$ cat config.mk
export PLATFORM = asap7
export DESIGN_NAME = sync_fifo_param
export DESIGN_NICKNAME = d
export VERILOG_FILES = /design/src/rtl/sync_fifo_param.sv
export SDC_FILE = /design/constraint.sdc
export NUM_CORES = 1
export LEC_CHECK = 0
export BUFFER_PORTS_ARGS = -buffer_cell BUFx2_ASAP7_75t_R
export CORE_ASPECT_RATIO = 2
export CORE_MARGIN = 2
export CORE_UTILIZATION = 30
export CORNER = TC
export CTS_CLUSTER_DIAMETER = 10
export DETAILED_ROUTE_END_ITERATION = 10
export PLACE_DENSITY = 0.47
export SYNTH_ARGS = -nofsm -noshare
export SYNTH_HDL_FRONTEND = slang
export SYNTH_SLANG_ARGS = --single-unit
$ cat constraint.sdc
# times in ps, capacitances in fF
create_clock -name clk -period 490 [get_ports clk]
set_clock_uncertainty 15 [all_clocks]
set_input_delay 49 -clock clk [delete_from_list [all_inputs] [get_ports clk]]
set_output_delay 49 -clock clk [all_outputs]
set_load 2 [all_outputs]
$ cat src/rtl/sync_fifo_param.sv
// Single-clock parametrised FIFO with occupancy count, threshold flags, flush and registered read data.
// Define SYNC_FIFO_ERR_FLAGS_EN to build the sticky wovf/runf error flags; otherwise they read as 0.
module sync_fifo_param #(
    parameter int DSIZE     = 8,
    parameter int ASIZE     = 4,
    parameter int AFULL_TH  = 12,
    parameter int AEMPTY_TH = 2
) (
    input  logic             clk,
    input  logic             rst_n,
    input  logic [DSIZE-1:0] wdata,
    input  logic             winc,
    input  logic             rinc,
    input  logic             flush,
    output logic [DSIZE-1:0] rdata,
    output logic             rvalid,
    output logic             wfull,
    output logic             rempty,
    output logic             afull,
    output logic             aempty,
    output logic [ASIZE:0]   count,
    output logic             wovf,
    output logic             runf
);

    localparam int             DEPTH    = 1 << ASIZE;
    localparam logic [ASIZE:0] DEPTH_C  = (ASIZE + 1)'(DEPTH);
    localparam logic [ASIZE:0] AFULL_C  = (ASIZE + 1)'(AFULL_TH);
    localparam logic [ASIZE:0] AEMPTY_C = (ASIZE + 1)'(AEMPTY_TH);

    logic [DSIZE-1:0] mem_q [DEPTH];
    logic [ASIZE-1:0] wptr_q, wptr_d;
    logic [ASIZE-1:0] rptr_q, rptr_d;
    logic [ASIZE:0]   count_q, count_d;
    logic [DSIZE-1:0] rdata_q, rdata_d;
    logic             rvalid_q, rvalid_d;
    logic             wacc, racc;

    // Flags come from the count register alone, so they never depend on this cycle's requests.
    assign wfull  = (count_q == DEPTH_C);
    assign rempty = (count_q == '0);
    assign afull  = (count_q >= AFULL_C);
    assign aempty = (count_q <= AEMPTY_C);
    assign count  = count_q;
    assign rdata  = rdata_q;
    assign rvalid = rvalid_q;

    assign wacc = winc & ~wfull & ~flush;
    assign racc = rinc & ~rempty & ~flush;

    always_comb begin
        // NOTE: every next-state signal gets a default first so no path leaves it unassigned (no latches).
        wptr_d   = wptr_q;
        rptr_d   = rptr_q;
        count_d  = count_q;
        rdata_d  = rdata_q;
        rvalid_d = 1'b0;
        if (flush) begin
            wptr_d  = '0;
            rptr_d  = '0;
            count_d = '0;
        end else begin
            if (wacc) wptr_d = wptr_q + 1'b1;
            if (racc) begin
                rptr_d   = rptr_q + 1'b1;
                rdata_d  = mem_q[rptr_q];
                rvalid_d = 1'b1;
            end
            case ({wacc, racc})
                2'b10:   count_d = count_q + 1'b1;
                2'b01:   count_d = count_q - 1'b1;
                default: count_d = count_q;
            endcase
        end
    end

    // NOTE: state registers use non-blocking assignments so every flop samples pre-edge values.
    always_ff @(posedge clk or negedge rst_n) begin
        if (!rst_n) begin
            wptr_q   <= '0;
            rptr_q   <= '0;
            count_q  <= '0;
            rdata_q  <= '0;
            rvalid_q <= 1'b0;
        end else begin
            wptr_q   <= wptr_d;
            rptr_q   <= rptr_d;
            count_q  <= count_d;
            rdata_q  <= rdata_d;
            rvalid_q <= rvalid_d;
        end
    end

    // NOTE: the storage array has no reset; stale words are unreachable because count/pointers are reset.
    always_ff @(posedge clk) begin
        if (wacc) mem_q[wptr_q] <= wdata;
    end

`ifdef SYNC_FIFO_ERR_FLAGS_EN
    logic wovf_q, wovf_d;
    logic runf_q, runf_d;

    always_comb begin
        wovf_d = wovf_q;
        runf_d = runf_q;
        if (flush) begin
            wovf_d = 1'b0;
            runf_d = 1'b0;
        end else begin
            if (winc && wfull)  wovf_d = 1'b1;
            if (rinc && rempty) runf_d = 1'b1;
        end
    end

    always_ff @(posedge clk or negedge rst_n) begin
        if (!rst_n) begin
            wovf_q <= 1'b0;
            runf_q <= 1'b0;
        end else begin
            wovf_q <= wovf_d;
            runf_q <= runf_d;
        end
    end

    assign wovf = wovf_q;
    assign runf = runf_q;
`else
    assign wovf = 1'b0;
    assign runf = 1'b0;
`endif

endmodule
==> impl.org, run 1 <==
** Timing
- The final count of hold timing violations came to 0.
- Final Critical Period :: 446.3 ps
- Worst slew margin relative to its limit :: 0.3740
- Total negative slack :: 0 ps
- Setup violations remaining at the end of the flow were counted as 0.
- The final number of max-transition violations came to 0.
- Slew @ Worst Pin :: 200.3 ps
- Final clock period utilization by the worst path :: 0.9108
- RSZ-0062 raised after global routing :: false
- Worst-case hold slack :: roughly 5.8 ps
- For this run, the top clock speed supported by timing is 2.241 GHz.

** Logic synthesis
- Mapped Area :: 103.9 µm²
- In this run the mean area of a mapped cell was 0.1316 µm².
- Predominant post-synthesis flop cell :: DFFHQNx1_ASAP7_75t_R
- Counting distinct cell types in the post-synthesis netlist gives 42.
- Proportion of synthesized chip area in sequential cells :: 0.4393
- For this run, the number of Yosys warnings is 1.
- The cell count after synthesis came out at slightly below 800.
- Fraction of registers with async set/reset :: 0.1467
- Flip-flop and latch count after synthesis :: 150

** Placed design
- Port Buf Inserts :: 30
- The congestion estimate from routability-driven global placement came to 0.5664.
- Half-perimeter wire length of the detailed placement result :: 1650 µm

** Die
- Die Y :: approximately 30 µm
- For this design the top-level I/O count stands at 33.
- The die covers between 500 and 600 µm².
- From left edge to right edge, the die measures 17.16 µm.
- Standard cell core area :: 338.7 µm²
- The initial utilization of the core area, before any placement, comes to 0.3069.
- Number of standard-cell rows in the floorplan :: 96

** Pwr
- For this design the static power due to leakage is 97.78 nW.
- Total power per unit cell area :: 11750 nW/µm²
- IR analysis of the VDD net gives a maximum drop of approximately 3.0 mV.

** Clock network
- TritonCTS built the clock tree.
- CTS clk-pin slew, worst paths :: 12 ps
- Skew-Pair Late Insertion Delay :: 80 ps
- CTS saw 150 sinks.
- The root buffer cell chosen for the clock tree is BUFx8_ASAP7_75t_R.
- Count of instances resized after the clock tree is built :: 0
- CTS H-tree depth :: 4
- # hold bufs at CTS :: 5
- Total setup buffers inserted after CTS :: 0
- No sink is reached through more buffers than the 2 on the longest clock path.
- Total clock buffers created by CTS :: 17

** GRT
- Entering global routing, the biggest net connects 84 pins.
- After global routing the overflow that remains totals 0.
- M4 GRT Util :: 0.01691
- For this run, the total global-route usage over all layers was measured as 0.05706.
- For this run, global-route usage on M3 was measured as 0.1351.
- First-pass GRT wire length :: 3690 µm
- The global routing stage identified its most utilized layer as M3.
- M2 global-route usage :: 0.1065
- Number of global-route vias before repair :: roughly 6400

** Setup path
- Largest fanout on the critical path :: 5
- Worst setup slack for register-to-register paths :: 44 ps
- Classification of the worst setup path :: reg -> reg
- For the worst flop-to-flop path, the logic depth is 10.
- STA classifies the critical path endpoint as a flop.
- End of the worst register-to-register path :: count[3]$_DFFE_PN0P_
- Worst setup startpoint :: count[1]$_DFFE_PN0P_
- The startpoint identified for the worst register-to-register timing path is count[1]$_DFFE_PN0P_.
- Worst endpoint required time :: between 500 and 600 ps
- STA classifies the critical path startpoint as a flop.
- Arr. time, crit path :: slightly above 500 ps

** Detailed routing
- DRT Pass-1 Iters :: 3
- DRT iter0 DRCs :: around 120
- Antenna-violating nets left :: 0
- Dividing the detail-routed wire length by the instance count gives 2.384 µm.
- Wire length reported by the detailed router :: 2420 µm
- For this run, design rule violations remaining after detail routing come to 0.
- Routed vias :: roughly 6700
- Vias per cell :: 6.608

** Layout
- Share of the core filled with cells in the final layout :: 0.3404
- Count of antenna diodes in the layout :: 0
- Fraction of final layout cells sized beyond drive strength 1 :: 0.2151
- Net count of the finished layout :: 825
- Syn-to-layout area delta :: 10.93%

** Hold path
- The tightest min-delay check is of the in -> reg type.
- Hold Crit Start :: wdata[2]
- Depth of the worst hold-timing path :: 2
- Min-Delay Endpoint :: mem_q[3][2]$_DFFE_PP_

** Status
- The flow ran to the end, and the final reports show no timing, DRC or antenna violations.

** Flow run
- Max-Cap Viols :: 0
-- Yosys cell counts, types with 3 or more instances --
cell                     instances  area [µm²]
AND4x1_ASAP7_75t_R              10       1.021
AND2x2_ASAP7_75t_R              57       4.986
OR4x2_ASAP7_75t_R                3      0.3499
OR3x1_ASAP7_75t_R               11      0.9623
BUFx3_ASAP7_75t_R               22       1.925
NAND2x1_ASAP7_75t_R             20       1.750
BUFx6f_ASAP7_75t_R               3      0.4374
NOR2x1_ASAP7_75t_R             132       11.55
DFFHQNx1_ASAP7_75t_R           128       37.32
OA211x2_ASAP7_75t_R             17       1.983
AND3x1_ASAP7_75t_R              19       1.662
AOI22x1_ASAP7_75t_R              8       1.166
AO221x2_ASAP7_75t_R              3      0.4811
BUFx2_ASAP7_75t_R               36       2.624
OAI22x1_ASAP7_75t_R              8       1.166
AND5x2_ASAP7_75t_R               3      0.8748
AO221x1_ASAP7_75t_R             15       2.187
DFFASRHQNx1_ASAP7_75t_R         22       8.340
AO21x1_ASAP7_75t_R             193       16.88
INVx1_ASAP7_75t_R               45       1.968
OA21x2_ASAP7_75t_R               4      0.4082
BUFx4f_ASAP7_75t_R               4      0.4666
-- registers in the layout (all words and copies together) (netlist names) --
register and count:
rptr_q 4, wptr_q 4, rvalid 1, rdata 8, mem_q 128, count 5
-- report_power, final --
group          internal (mW)  switching [mW]
logic                  0.200           0.209
clock network          0.277           0.155
registers              0.464          0.0489
total                  0.942           0.413
-- kinds of logic after synthesis --
family	count (synthesis)	share of synthesized area
flip-flops	150	0.4393
adder cells (fa/ha/maj)	2	0.003928
XOR/XNOR	1	0.001543
AND/OR/NAND/NOR	266	0.2362
buffers and inverters	113	0.07350
AO/OA/AOI/OAI	256	0.2446
other	2	0.0008416
-- worst max path at each step --
stage                      endpoint  slack (ps)
6_report       count[3]$_DFFE_PN0P_          44
5_1_grt        count[3]$_DFFE_PN0P_          34
4_1_cts        count[3]$_DFFE_PN0P_          47
3_5_place_dp   count[3]$_DFFE_PN0P_          47
3_3_place_gp   count[3]$_DFFE_PN0P_          48
2_1_floorplan  count[3]$_DFFE_PN0P_          51
-- through the flow --
step,std cells,setup WS (ps),total power [mW],area [µm²]
floorplan,812,50.79,0.8599,104.9
global placement,978,47.63,0.9358,108.1
detailed placement,978,47.33,0.9354,108.1
CTS,1015,47.17,1.366,115.3
global route,1015,33.96,1.400,115.3
finish,1015,43.70,1.354,115.3
-- final cells by class --
type                    instances  area (µm²)
clock buffers                  30       6.692
repair buffers                 44       3.397
well taps                     192       5.599
tie cells                      24       1.050
clock inverters                 2      0.1458
flip-flops and latches        150       45.66
inverters                      48       2.202
multi-input cells             525       50.55
fillers                      1624       223.4
-- worst max-delay path, cell delays in order, from the launching register on --
cell,delay [ps]
DFFASRHQNx1_ASAP7_75t_R,79
AND5x2_ASAP7_75t_R,53
OR3x2_ASAP7_75t_R,23
AO21x2_ASAP7_75t_R,25
FAx1_ASAP7_75t_R,38
FAx1_ASAP7_75t_R,47
INVx1_ASAP7_75t_R,21
OR4x2_ASAP7_75t_R,46
OA211x2_ASAP7_75t_R,36
AO21x1_ASAP7_75t_R,23
AO221x2_ASAP7_75t_R,34
-- layout by cell type (no fill, tap or decap), types with 2 or more instances in the layout --
master / instances
AND5x1_ASAP7_75t_R: 2
FAx1_ASAP7_75t_R: 2
AO221x1_ASAP7_75t_R: 15
INVx1_ASAP7_75t_R: 44
TIEHIx1_ASAP7_75t_R: 22
AOI22x1_ASAP7_75t_R: 8
BUFx3_ASAP7_75t_R: 8
AND4x1_ASAP7_75t_R: 10
OR3x1_ASAP7_75t_R: 11
OA21x2_ASAP7_75t_R: 4
NOR3x1_ASAP7_75t_R: 2
AND4x2_ASAP7_75t_R: 2
BUFx2_ASAP7_75t_R: 42
INVx2_ASAP7_75t_R: 3
OR4x2_ASAP7_75t_R: 3
TIELOx1_ASAP7_75t_R: 2
DFFASRHQNx1_ASAP7_75t_R: 22
OAI22x1_ASAP7_75t_R: 8
AO21x1_ASAP7_75t_R: 193
AO32x1_ASAP7_75t_R: 2
NOR2x1_ASAP7_75t_R: 132
AO221x2_ASAP7_75t_R: 3
BUFx10_ASAP7_75t_R: 2
AND5x2_ASAP7_75t_R: 3
AO22x1_ASAP7_75t_R: 2
AND2x2_ASAP7_75t_R: 57
INVx3_ASAP7_75t_R: 2
OA211x2_ASAP7_75t_R: 17
AND3x1_ASAP7_75t_R: 19
BUFx16f_ASAP7_75t_R: 16
NAND2x1_ASAP7_75t_R: 20
BUFx4f_ASAP7_75t_R: 4
DFFHQNx1_ASAP7_75t_R: 128
-- per-layer routing --
| metal | wire (µm) | vias up |
|---|---|---|
| M4 | 117 | 23 |
| M3 | 1386 | 200 |
| M6 | 0 | 0 |
| M7 | 0 | - |
| M2 | 876 | 3792 |
| M1 | - | 2692 |
| M5 | 38 | 0 |
No activity file was read; power rests on OpenSTA's default activity.
==> inputs of run 2 (changes only) <==
- CORE_ASPECT_RATIO: 2 -> default
- CORE_UTILIZATION: 30 -> 62
- PLACE_DENSITY: 0.47 -> 0.82
- SLEW_MARGIN: default -> 25
==> run 2 against run 1 <==
Against the previous run: first-iteration DRC count is 49% higher; clock-buffer cell count fell by 8; highest routed layer unchanged; maximum frequency fell by 1.7%; combinational power fell by 3%.
==> impl.org, run 2 (same netlist as run 1, synthesis figures left out) <==
** Status
- The run finished with clean final reports.

** Pwr
- Total power per unit cell area :: 11140 nW/µm² (-5.2%)
- Leak :: 94.46 nW (-3.4%)
- Net Sw Frac :: 0.3202 (+0.01548)
- The largest vdd supply drop came to 3.013 mV (+0.76%).
- The power share of the clock group is 0.261 (-0.058).
- Relative contribution of combinational cells to total power :: 0.320 (+0.018)
- Relative contribution of sequential cells to total power :: 0.418 (+0.039)
- The power dissipated by switching net loads is 395.2 µW (-4.2%).
- The internal power contribution was 838.8 µW (-11%).

** Clock network
- Skew-Pair Late Insertion Delay :: 85 ps (+5 ps)
- The total number of H-tree levels came to 4 (unchanged).
- The clock-pin slew of the registers on the worst-case setup and hold paths was 16 ps (+4 ps).
- The clock sink count was 150 (unchanged).
- The buffer levels on the longest clock path came to 2 (unchanged).
- The post-cts sizing count was 0 (unchanged).
- Clock root buffer :: BUFx4_ASAP7_75t_R
- The number of hold buffers added after CTS is 12 (+7).
- The post-CTS setup repair buffer count came to 0 (unchanged).
- TritonCTS built the clock tree.
- Total clock buffers created by CTS :: 17 (unchanged)

** Detailed routing
- Routed length on M3 :: 961 µm (-31%)
- The number of detailed-route iterations in the first pass is 6 (+3).
- The total number of vias was 6990 (+4.2%).
- Wire length reported by the detailed router :: 1976 µm (-18%)
- The post-detailed-route via-to-cell ratio came to 7.581 (+15%).
- The number of DRC markers in iteration 0 was 185 (+49%).
- The remaining antenna violation count is 0 (unchanged).
- Sum of routed wire segments on M2 :: 734 µm (-16%)
- Average detailed-routed wire length per instance :: 2.143 µm (-10%)
- M4 wire length :: 239 µm (+100%)
- DRC violation count after routing :: 0 (unchanged)

** GRT
- Pin count of the biggest net entering global routing :: 64 (-24%)
- The number of global-route vias before repair was 6383 (-0.48%).
- The aggregate global-route resource usage was 0.08431 (+0.02725).
- First-pass GRT wire length :: 3150 µm (-15%)
- The total overflow reported by the global router was 0 (unchanged).

** Layout
- The net total in the final layout is 830 (+0.61%).
- The fraction of final layout cells sized beyond drive strength 1 came to 0.2198 (+0.004740).
- Flip-flop count of the largest register, all copies and words added :: 128 (unchanged)
- Largest register by flop count :: mem_q
- The cell area after layout came to 110.8 µm² (-3.9%).
- Leaving out fill and tap cells, the most frequent cell in the layout is AO21x1_ASAP7_75t_R.
- The final core utilization came to 0.6795 (+0.3391).
- Compared with the post-synthesis result, the final layout area differs by 6.621%.
- Leaving out fill and tap cells, the most frequent cells in the layout are AO21x1_ASAP7_75t_R, NOR2x1_ASAP7_75t_R, DFFHQNx1_ASAP7_75t_R.
- The area occupied by multi-input gates is 50.55 µm² (unchanged).
- The count of fill cells added during filler insertion was 769 (-53%).
- Area of all sequential standard cells :: 45.66 µm² (unchanged)
- The final antenna diode count came to 0 (unchanged).

** Setup path
- Critical Path Source Type :: flop
- The setup path with the least slack is of type reg -> reg.
- Worst endpoint required time :: 555 ps (+6 ps)
- End of the worst register-to-register path :: count[3]$_DFFE_PN0P_
- Crit Reg-Reg Startpoint :: count[2]$_DFFE_PN0P_
- The cell depth of the worst flop-to-flop path is 10 (unchanged).
- Worst setup slack for register-to-register paths :: 36 ps (-8 ps)
- Critical path endpoint category :: flop
- Arr. time, crit path :: 519 ps (+14 ps)
- The largest fanout of any net on the critical path was 7 (+2).

** Placed design
- The HPWL after detailed placement came to 1341 µm (-19%).
- Port Buf Inserts :: 30 (unchanged)
- Final weighted congestion of routability-driven global placement :: 0.6339 (+12%)
- Worst slack after detailed placement :: 44.22 ps (-3.109 ps)
- Post-place instance area :: 104.9 µm² (-2.9%)

** Hold path
- Min-Delay Endpoint :: wptr_q[1]$_DFFE_PN0P_
- Depth of the worst hold-timing path :: 4 (+2)
- Hold Crit Start :: flush
- In this run the worst hold path is classified as in -> reg.

** Timing
- The final period demand of the worst path was 454.0 ps (+7.744 ps).
- Setup-violating endpoint count in the final report :: 0 (unchanged)
- The fmax is 2.202 GHz (-1.7%).
- Fin. max-slew vios :: 0 (unchanged)
- Final worst slack :: 35.96 ps (-7.744 ps)
- The final count of hold timing violations came to 0 (unchanged).
- Total negative slack :: 0 ps (unchanged)
- The fraction of the cycle the final worst path needs was 0.9266 (+0.01580).
- Slew @ Worst Pin :: 217.2 ps (+16.89 ps)
- Worst slew margin relative to its limit :: 0.3212 (-0.05279)
- Setup repair after global routing left no endpoint under its margin.

** Die
- Die area :: 287.2 µm² (-45%)
- The total core area was 163.1 µm² (-52%).
- Chip Width :: 16.95 µm (-1.2%)
- The I/O pin total was 33 (unchanged).
- Die Y :: 16.95 µm (-44%)
- The effective utilization at floorplan came to 0.6373 (+0.3305).
- Number of standard-cell rows in the floorplan :: 47 (-51%)

** Flow run
- The number of max-cap violations is 0 (unchanged).
-- run 2: cell types whose count changed in the layout (fill, tap and decap cells not counted), sizes merged --
cell and change:
INV +8, BUF -3
-- run 2: critical path, cell delays in order (launching register included) --
cell and delay [ps]:
DFFASRHQNx1_ASAP7_75t_R 78, INVx1_ASAP7_75t_R 44, OR4x2_ASAP7_75t_R 35, AO21x2_ASAP7_75t_R 31, FAx1_ASAP7_75t_R 38, FAx1_ASAP7_75t_R 48
INVx1_ASAP7_75t_R 21, OR4x2_ASAP7_75t_R 46, OA211x2_ASAP7_75t_R 36, AO21x1_ASAP7_75t_R 23, AO221x2_ASAP7_75t_R 33
-- run 2: layout make-up --
type                            count  area share
Clock buffer                       22     0.03710
Timing Repair Buffer               49     0.03302
Inverter                           48     0.01987
Tap cell                           94     0.02473
Tie cell                           24    0.009472
Sequential cell                   150      0.4120
Multi-Input combinational cell    525      0.4561
Clock inverter                     10    0.007631
-- run 2: routing by layer --
metal	vias to the layer above	GRT usage	part of all wire
M7	-	0	0
M6	0	0	0
M5	0	0.01967	0.020
M4	48	0.02140	0.12
M3	511	0.1697	0.49
M2	3729	0.1983	0.37
M1	2702	-	-
-- run 2: per-stage QoR --
| stage | hold slack, ps | power, mW | instances |
|---|---|---|---|
| after floorplan | 12.84 | 0.8599 | 812 |
| after global placement | 51.47 | 0.9101 | 877 |
| after detailed placement | 51.94 | 0.9183 | 877 |
| after CTS | 0.5670 | 1.235 | 921 |
| after global routing | 4.121 | 1.271 | 922 |
| final | 7.384 | 1.234 | 922 |
-- run 2: power groups by stage --
| stage | sequential (mW) | clock [mW] | combinational [mW] |
|---|---|---|---|
| after global placement | 0.525 | 0 | 0.385 |
| after CTS | 0.516 | 0.324 | 0.395 |
| final | 0.516 | 0.323 | 0.395 |
| after detailed placement | 0.527 | 0 | 0.392 |
| after floorplan | 0.520 | 0 | 0.340 |
| after global routing | 0.520 | 0.337 | 0.415 |
-- run 2: worst max-delay path by stage --
| stage | from | to | slack, ps |
|---|---|---|---|
| floorplan | count[0]$_DFFE_PN0P_ | count[3]$_DFFE_PN0P_ | 51 |
| global placement | count[3]$_DFFE_PN0P_ | count[3]$_DFFE_PN0P_ | 56 |
| detailed placement | count[2]$_DFFE_PN0P_ | count[3]$_DFFE_PN0P_ | 44 |
| CTS | count[2]$_DFFE_PN0P_ | count[3]$_DFFE_PN0P_ | 43 |
| global route | count[2]$_DFFE_PN0P_ | count[3]$_DFFE_PN0P_ | 31 |
| finish | count[2]$_DFFE_PN0P_ | count[3]$_DFFE_PN0P_ | 36 |
==> inputs of run 3 (changes only) <==
- BUFFER_PORTS_ARGS: -buffer_cell BUFx2_ASAP7_75t_R -> -buffer_cell BUFx4_ASAP7_75t_R
- CORE_UTILIZATION: 62 -> 63
- CTS_BUF_LIST: default -> BUFx4_ASAP7_75t_R
- PLACE_DENSITY: 0.82 -> 0.83
==> run 3 against run 2 <==
Against the previous run: non-clock buffer count fell by 1; critical path depth stayed put; via count down 0.27%; first-iteration DRC count up 14%; largest power group unchanged; clock-buffer cell count is 2 lower; clock power is 36% lower.
==> impl.org, run 3 (same netlist as run 1, synthesis figures left out) <==
** GRT
- First-pass GRT wire length :: 3168 µm (+0.57%)
- Grt total ovfl :: 0 (unchanged)
- Number of global-route vias before repair :: 6307 (-1.2%)
- The largest net degree at the start of global routing was 61 (-4.7%).
- GRT Resource Usage Total :: 0.08597 (+0.001657)

** Clock network
- The source-to-sink clock delay at the later pin of the worst-skew pair is 77 ps (-8 ps).
- The total number of H-tree levels came to 4 (unchanged).
- The clock sink count was 150 (unchanged).
- TritonCTS built the clock tree.
- The post-CTS setup repair buffer count came to 0 (unchanged).
- Clock root buffer :: BUFx4_ASAP7_75t_R
- The clock-pin slew of the registers on the worst-case setup and hold paths is 24 ps (+8 ps).
- The number of hold buffers added after CTS is 6 (-6).
- Number of buffers on the longest clock path :: 2 (unchanged)
- Total clock buffers created by CTS :: 17 (unchanged)
- The post-cts sizing count is 0 (unchanged).

** Detailed routing
- DRT Pass-1 Iters :: 4 (-2)
- The remaining antenna violation count came to 0 (unchanged).
- The residual DRC count came to 0 (unchanged).
- The total number of vias was 6971 (-0.27%).
- Average detailed-routed wire length per instance :: 2.171 µm (+1.3%)
- Vias per cell :: 7.585 (about the same)
- DRT iter0 DRCs :: 210 (+14%)
- The total routed wirelength came to 1995 µm (+0.96%).

** Die
- The die height was 16.84 µm (-0.61%).
- The effective utilization at floorplan is 0.6567 (+0.01938).
- Number of standard-cell rows in the floorplan :: 46 (-2.1%)
- The I/O pin total came to 33 (unchanged).
- Standard cell core area :: 158.3 µm² (-3.0%)
- Chip Width :: 16.84 µm (-0.61%)
- The die area came to 283.7 µm² (-1.2%).

** Timing
- The relative slew slack is 0.3750 (+0.05385).
- The fraction of the cycle the final worst path needs is 0.9404 (+0.01380).
- The final number of max-transition violations came to 0 (unchanged).
- Final Hold Viols :: 0 (unchanged)
- Setup repair after global routing left no endpoint under its margin.
- Final worst slack :: 29.20 ps (-6.762 ps)
- Slew @ Worst Pin :: 200.0 ps (-17.23 ps)
- The final hold slack came to 4.018 ps (-3.366 ps).
- Achievable clock frequency :: 2.170 GHz (-1.5%)
- Setup-violating endpoint count in the final report :: 0 (unchanged)
- Final Critical Period :: 460.8 ps (+6.762 ps)
- The sum of negative setup slack was 0 ps (unchanged).

** Layout
- The library cell used most frequently in the layout, excluding fill and tap cells, is AO21x1_ASAP7_75t_R.
- The cell area after layout came to 109.6 µm² (-1.1%).
- Filler cell count :: 822 (+6.9%)
- The final core utilization is 0.6924 (+0.01292).
- Fraction of final layout cells sized beyond drive strength 1 :: 0.2189 (-0.0009434)
- Syn-to-layout area delta :: 5.443%
- Count of antenna diodes in the layout :: 0 (unchanged)
- Most used cells in the layout excluding fill and tap cells :: AO21x1_ASAP7_75t_R, NOR2x1_ASAP7_75t_R, DFFHQNx1_ASAP7_75t_R
- Largest register by flop count :: mem_q
- Net count of the finished layout :: 829 (-0.12%)
- The non-filler instance count after layout came to 919 (-0.33%).
- Flip-flop count of the largest register, all copies and words added :: 128 (unchanged)

** Placed design
- Post-place instance area :: 105.9 µm² (+0.97%)
- Half-perimeter wire length of the detailed placement result :: 1335 µm (-0.43%)
- The total instance count after detailed placement is 876 (-0.11%).
- The final RePlAce weighted congestion is 0.6145 (-3.1%).
- Port Buf Inserts :: 30 (unchanged)
- Worst slack after detailed placement :: 42.75 ps (-1.473 ps)

** Setup path
- Worst setup slack for register-to-register paths :: 29 ps (-7 ps)
- Arr. time, crit path :: 513 ps (-5 ps)
- Worst-case reg-to-reg path depth :: 10 (unchanged)
- Cell-by-cell trace of the critical path :: INVx1, OR4x2, AO21x2, FAx1, FAx1, INVx1, OR4x2, OA211x2, AO21x1, AO221x2
- Largest fanout on the critical path :: 7 (unchanged)
- The worst setup path is captured at a flop.
- End of the worst register-to-register path :: count[3]$_DFFE_PN0P_
- The stage delay of the slowest cell on the critical path came to 81 ps (+3 ps).
- Worst endpoint required time :: 543 ps (-12 ps)
- Worst setup startpoint :: count[2]$_DFFE_PN0P_
- Count of buffering cells on the critical path with inverters included :: 2 (unchanged)
- The worst setup path is of the reg -> reg kind.
- Critical Path Source Type :: flop
- On the critical path, the stage with the largest delay is an instance of DFFASRHQNx1_ASAP7_75t_R.
- The startpoint identified for the worst register-to-register timing path is count[2]$_DFFE_PN0P_.
- The cell family contributing the most delay on the critical path is compound AO/OA/AOI/OAI gates.

** Hold path
- Depth of the worst hold-timing path :: 2 (-2)
- Hold Crit Start :: wdata[5]
- Path class of the lowest-slack min-delay path :: in -> reg
- The worst hold path terminates at mem_q[7][5]$_DFFE_PP_.

** Flow run
- Max-Cap Viols :: 0 (unchanged)

** Status
- Result of the run :: complete, no violations

** Pwr
- The power per unit of standard cell area came to 10330 nW/µm² (-7.2%).
- Maximum vdd ir drop :: 2.579 mV (-14%)
- Power after layout :: 1.132 mW (-8.3%)
- Leak :: 92.65 nW (-1.9%)
-- run 3: report_power, final --
group	internal, mW	switching, mW
clock network	0.0805	0.126
registers	0.459	0.0558
logic	0.215	0.196
total	0.754	0.378
-- run 3: worst register-to-register path, delay by kind of cell (launching register included) --
family / cells / stage delay [ps]
buffers and inverters: 2 / 66
flip-flops: 1 / 81
AO/OA/AOI/OAI: 4 / 124
AND/OR/NAND/NOR: 2 / 81
adder cells (fa/ha/maj): 2 / 87
-- run 3: how the worst max path moves through the flow --
stage	end	cells after the start
after floorplan	count[3]$_DFFE_PN0P_	10
after global placement	count[3]$_DFFE_PN0P_	10
after detailed placement	count[3]$_DFFE_PN0P_	10
after CTS	count[3]$_DFFE_PN0P_	10
after global routing	count[3]$_DFFE_PN0P_	10
final	count[3]$_DFFE_PN0P_	10
-- run 3: routing by layer --
metal / up-vias / track usage / routed length, µm
M6: 0 / 0 / 0
M7: - / 0 / 0
M1: 2700 / - / -
M3: 486 / 0.1744 / 968
M5: 0 / 0.01681 / 31
M4: 43 / 0.02764 / 235
M2: 3742 / 0.1970 / 760
-- run 3: final cells by class --
type	count	area, µm²	area share
multi-input cells	525	50.55	0.4612
clock inverters	12	0.8165	0.007450
flip-flops and latches	150	45.66	0.4167
well taps	92	2.683	0.02448
tie cells	24	1.050	0.009578
inverters	48	2.202	0.02009
clock buffers	20	2.041	0.01862
repair buffers	48	4.593	0.04190
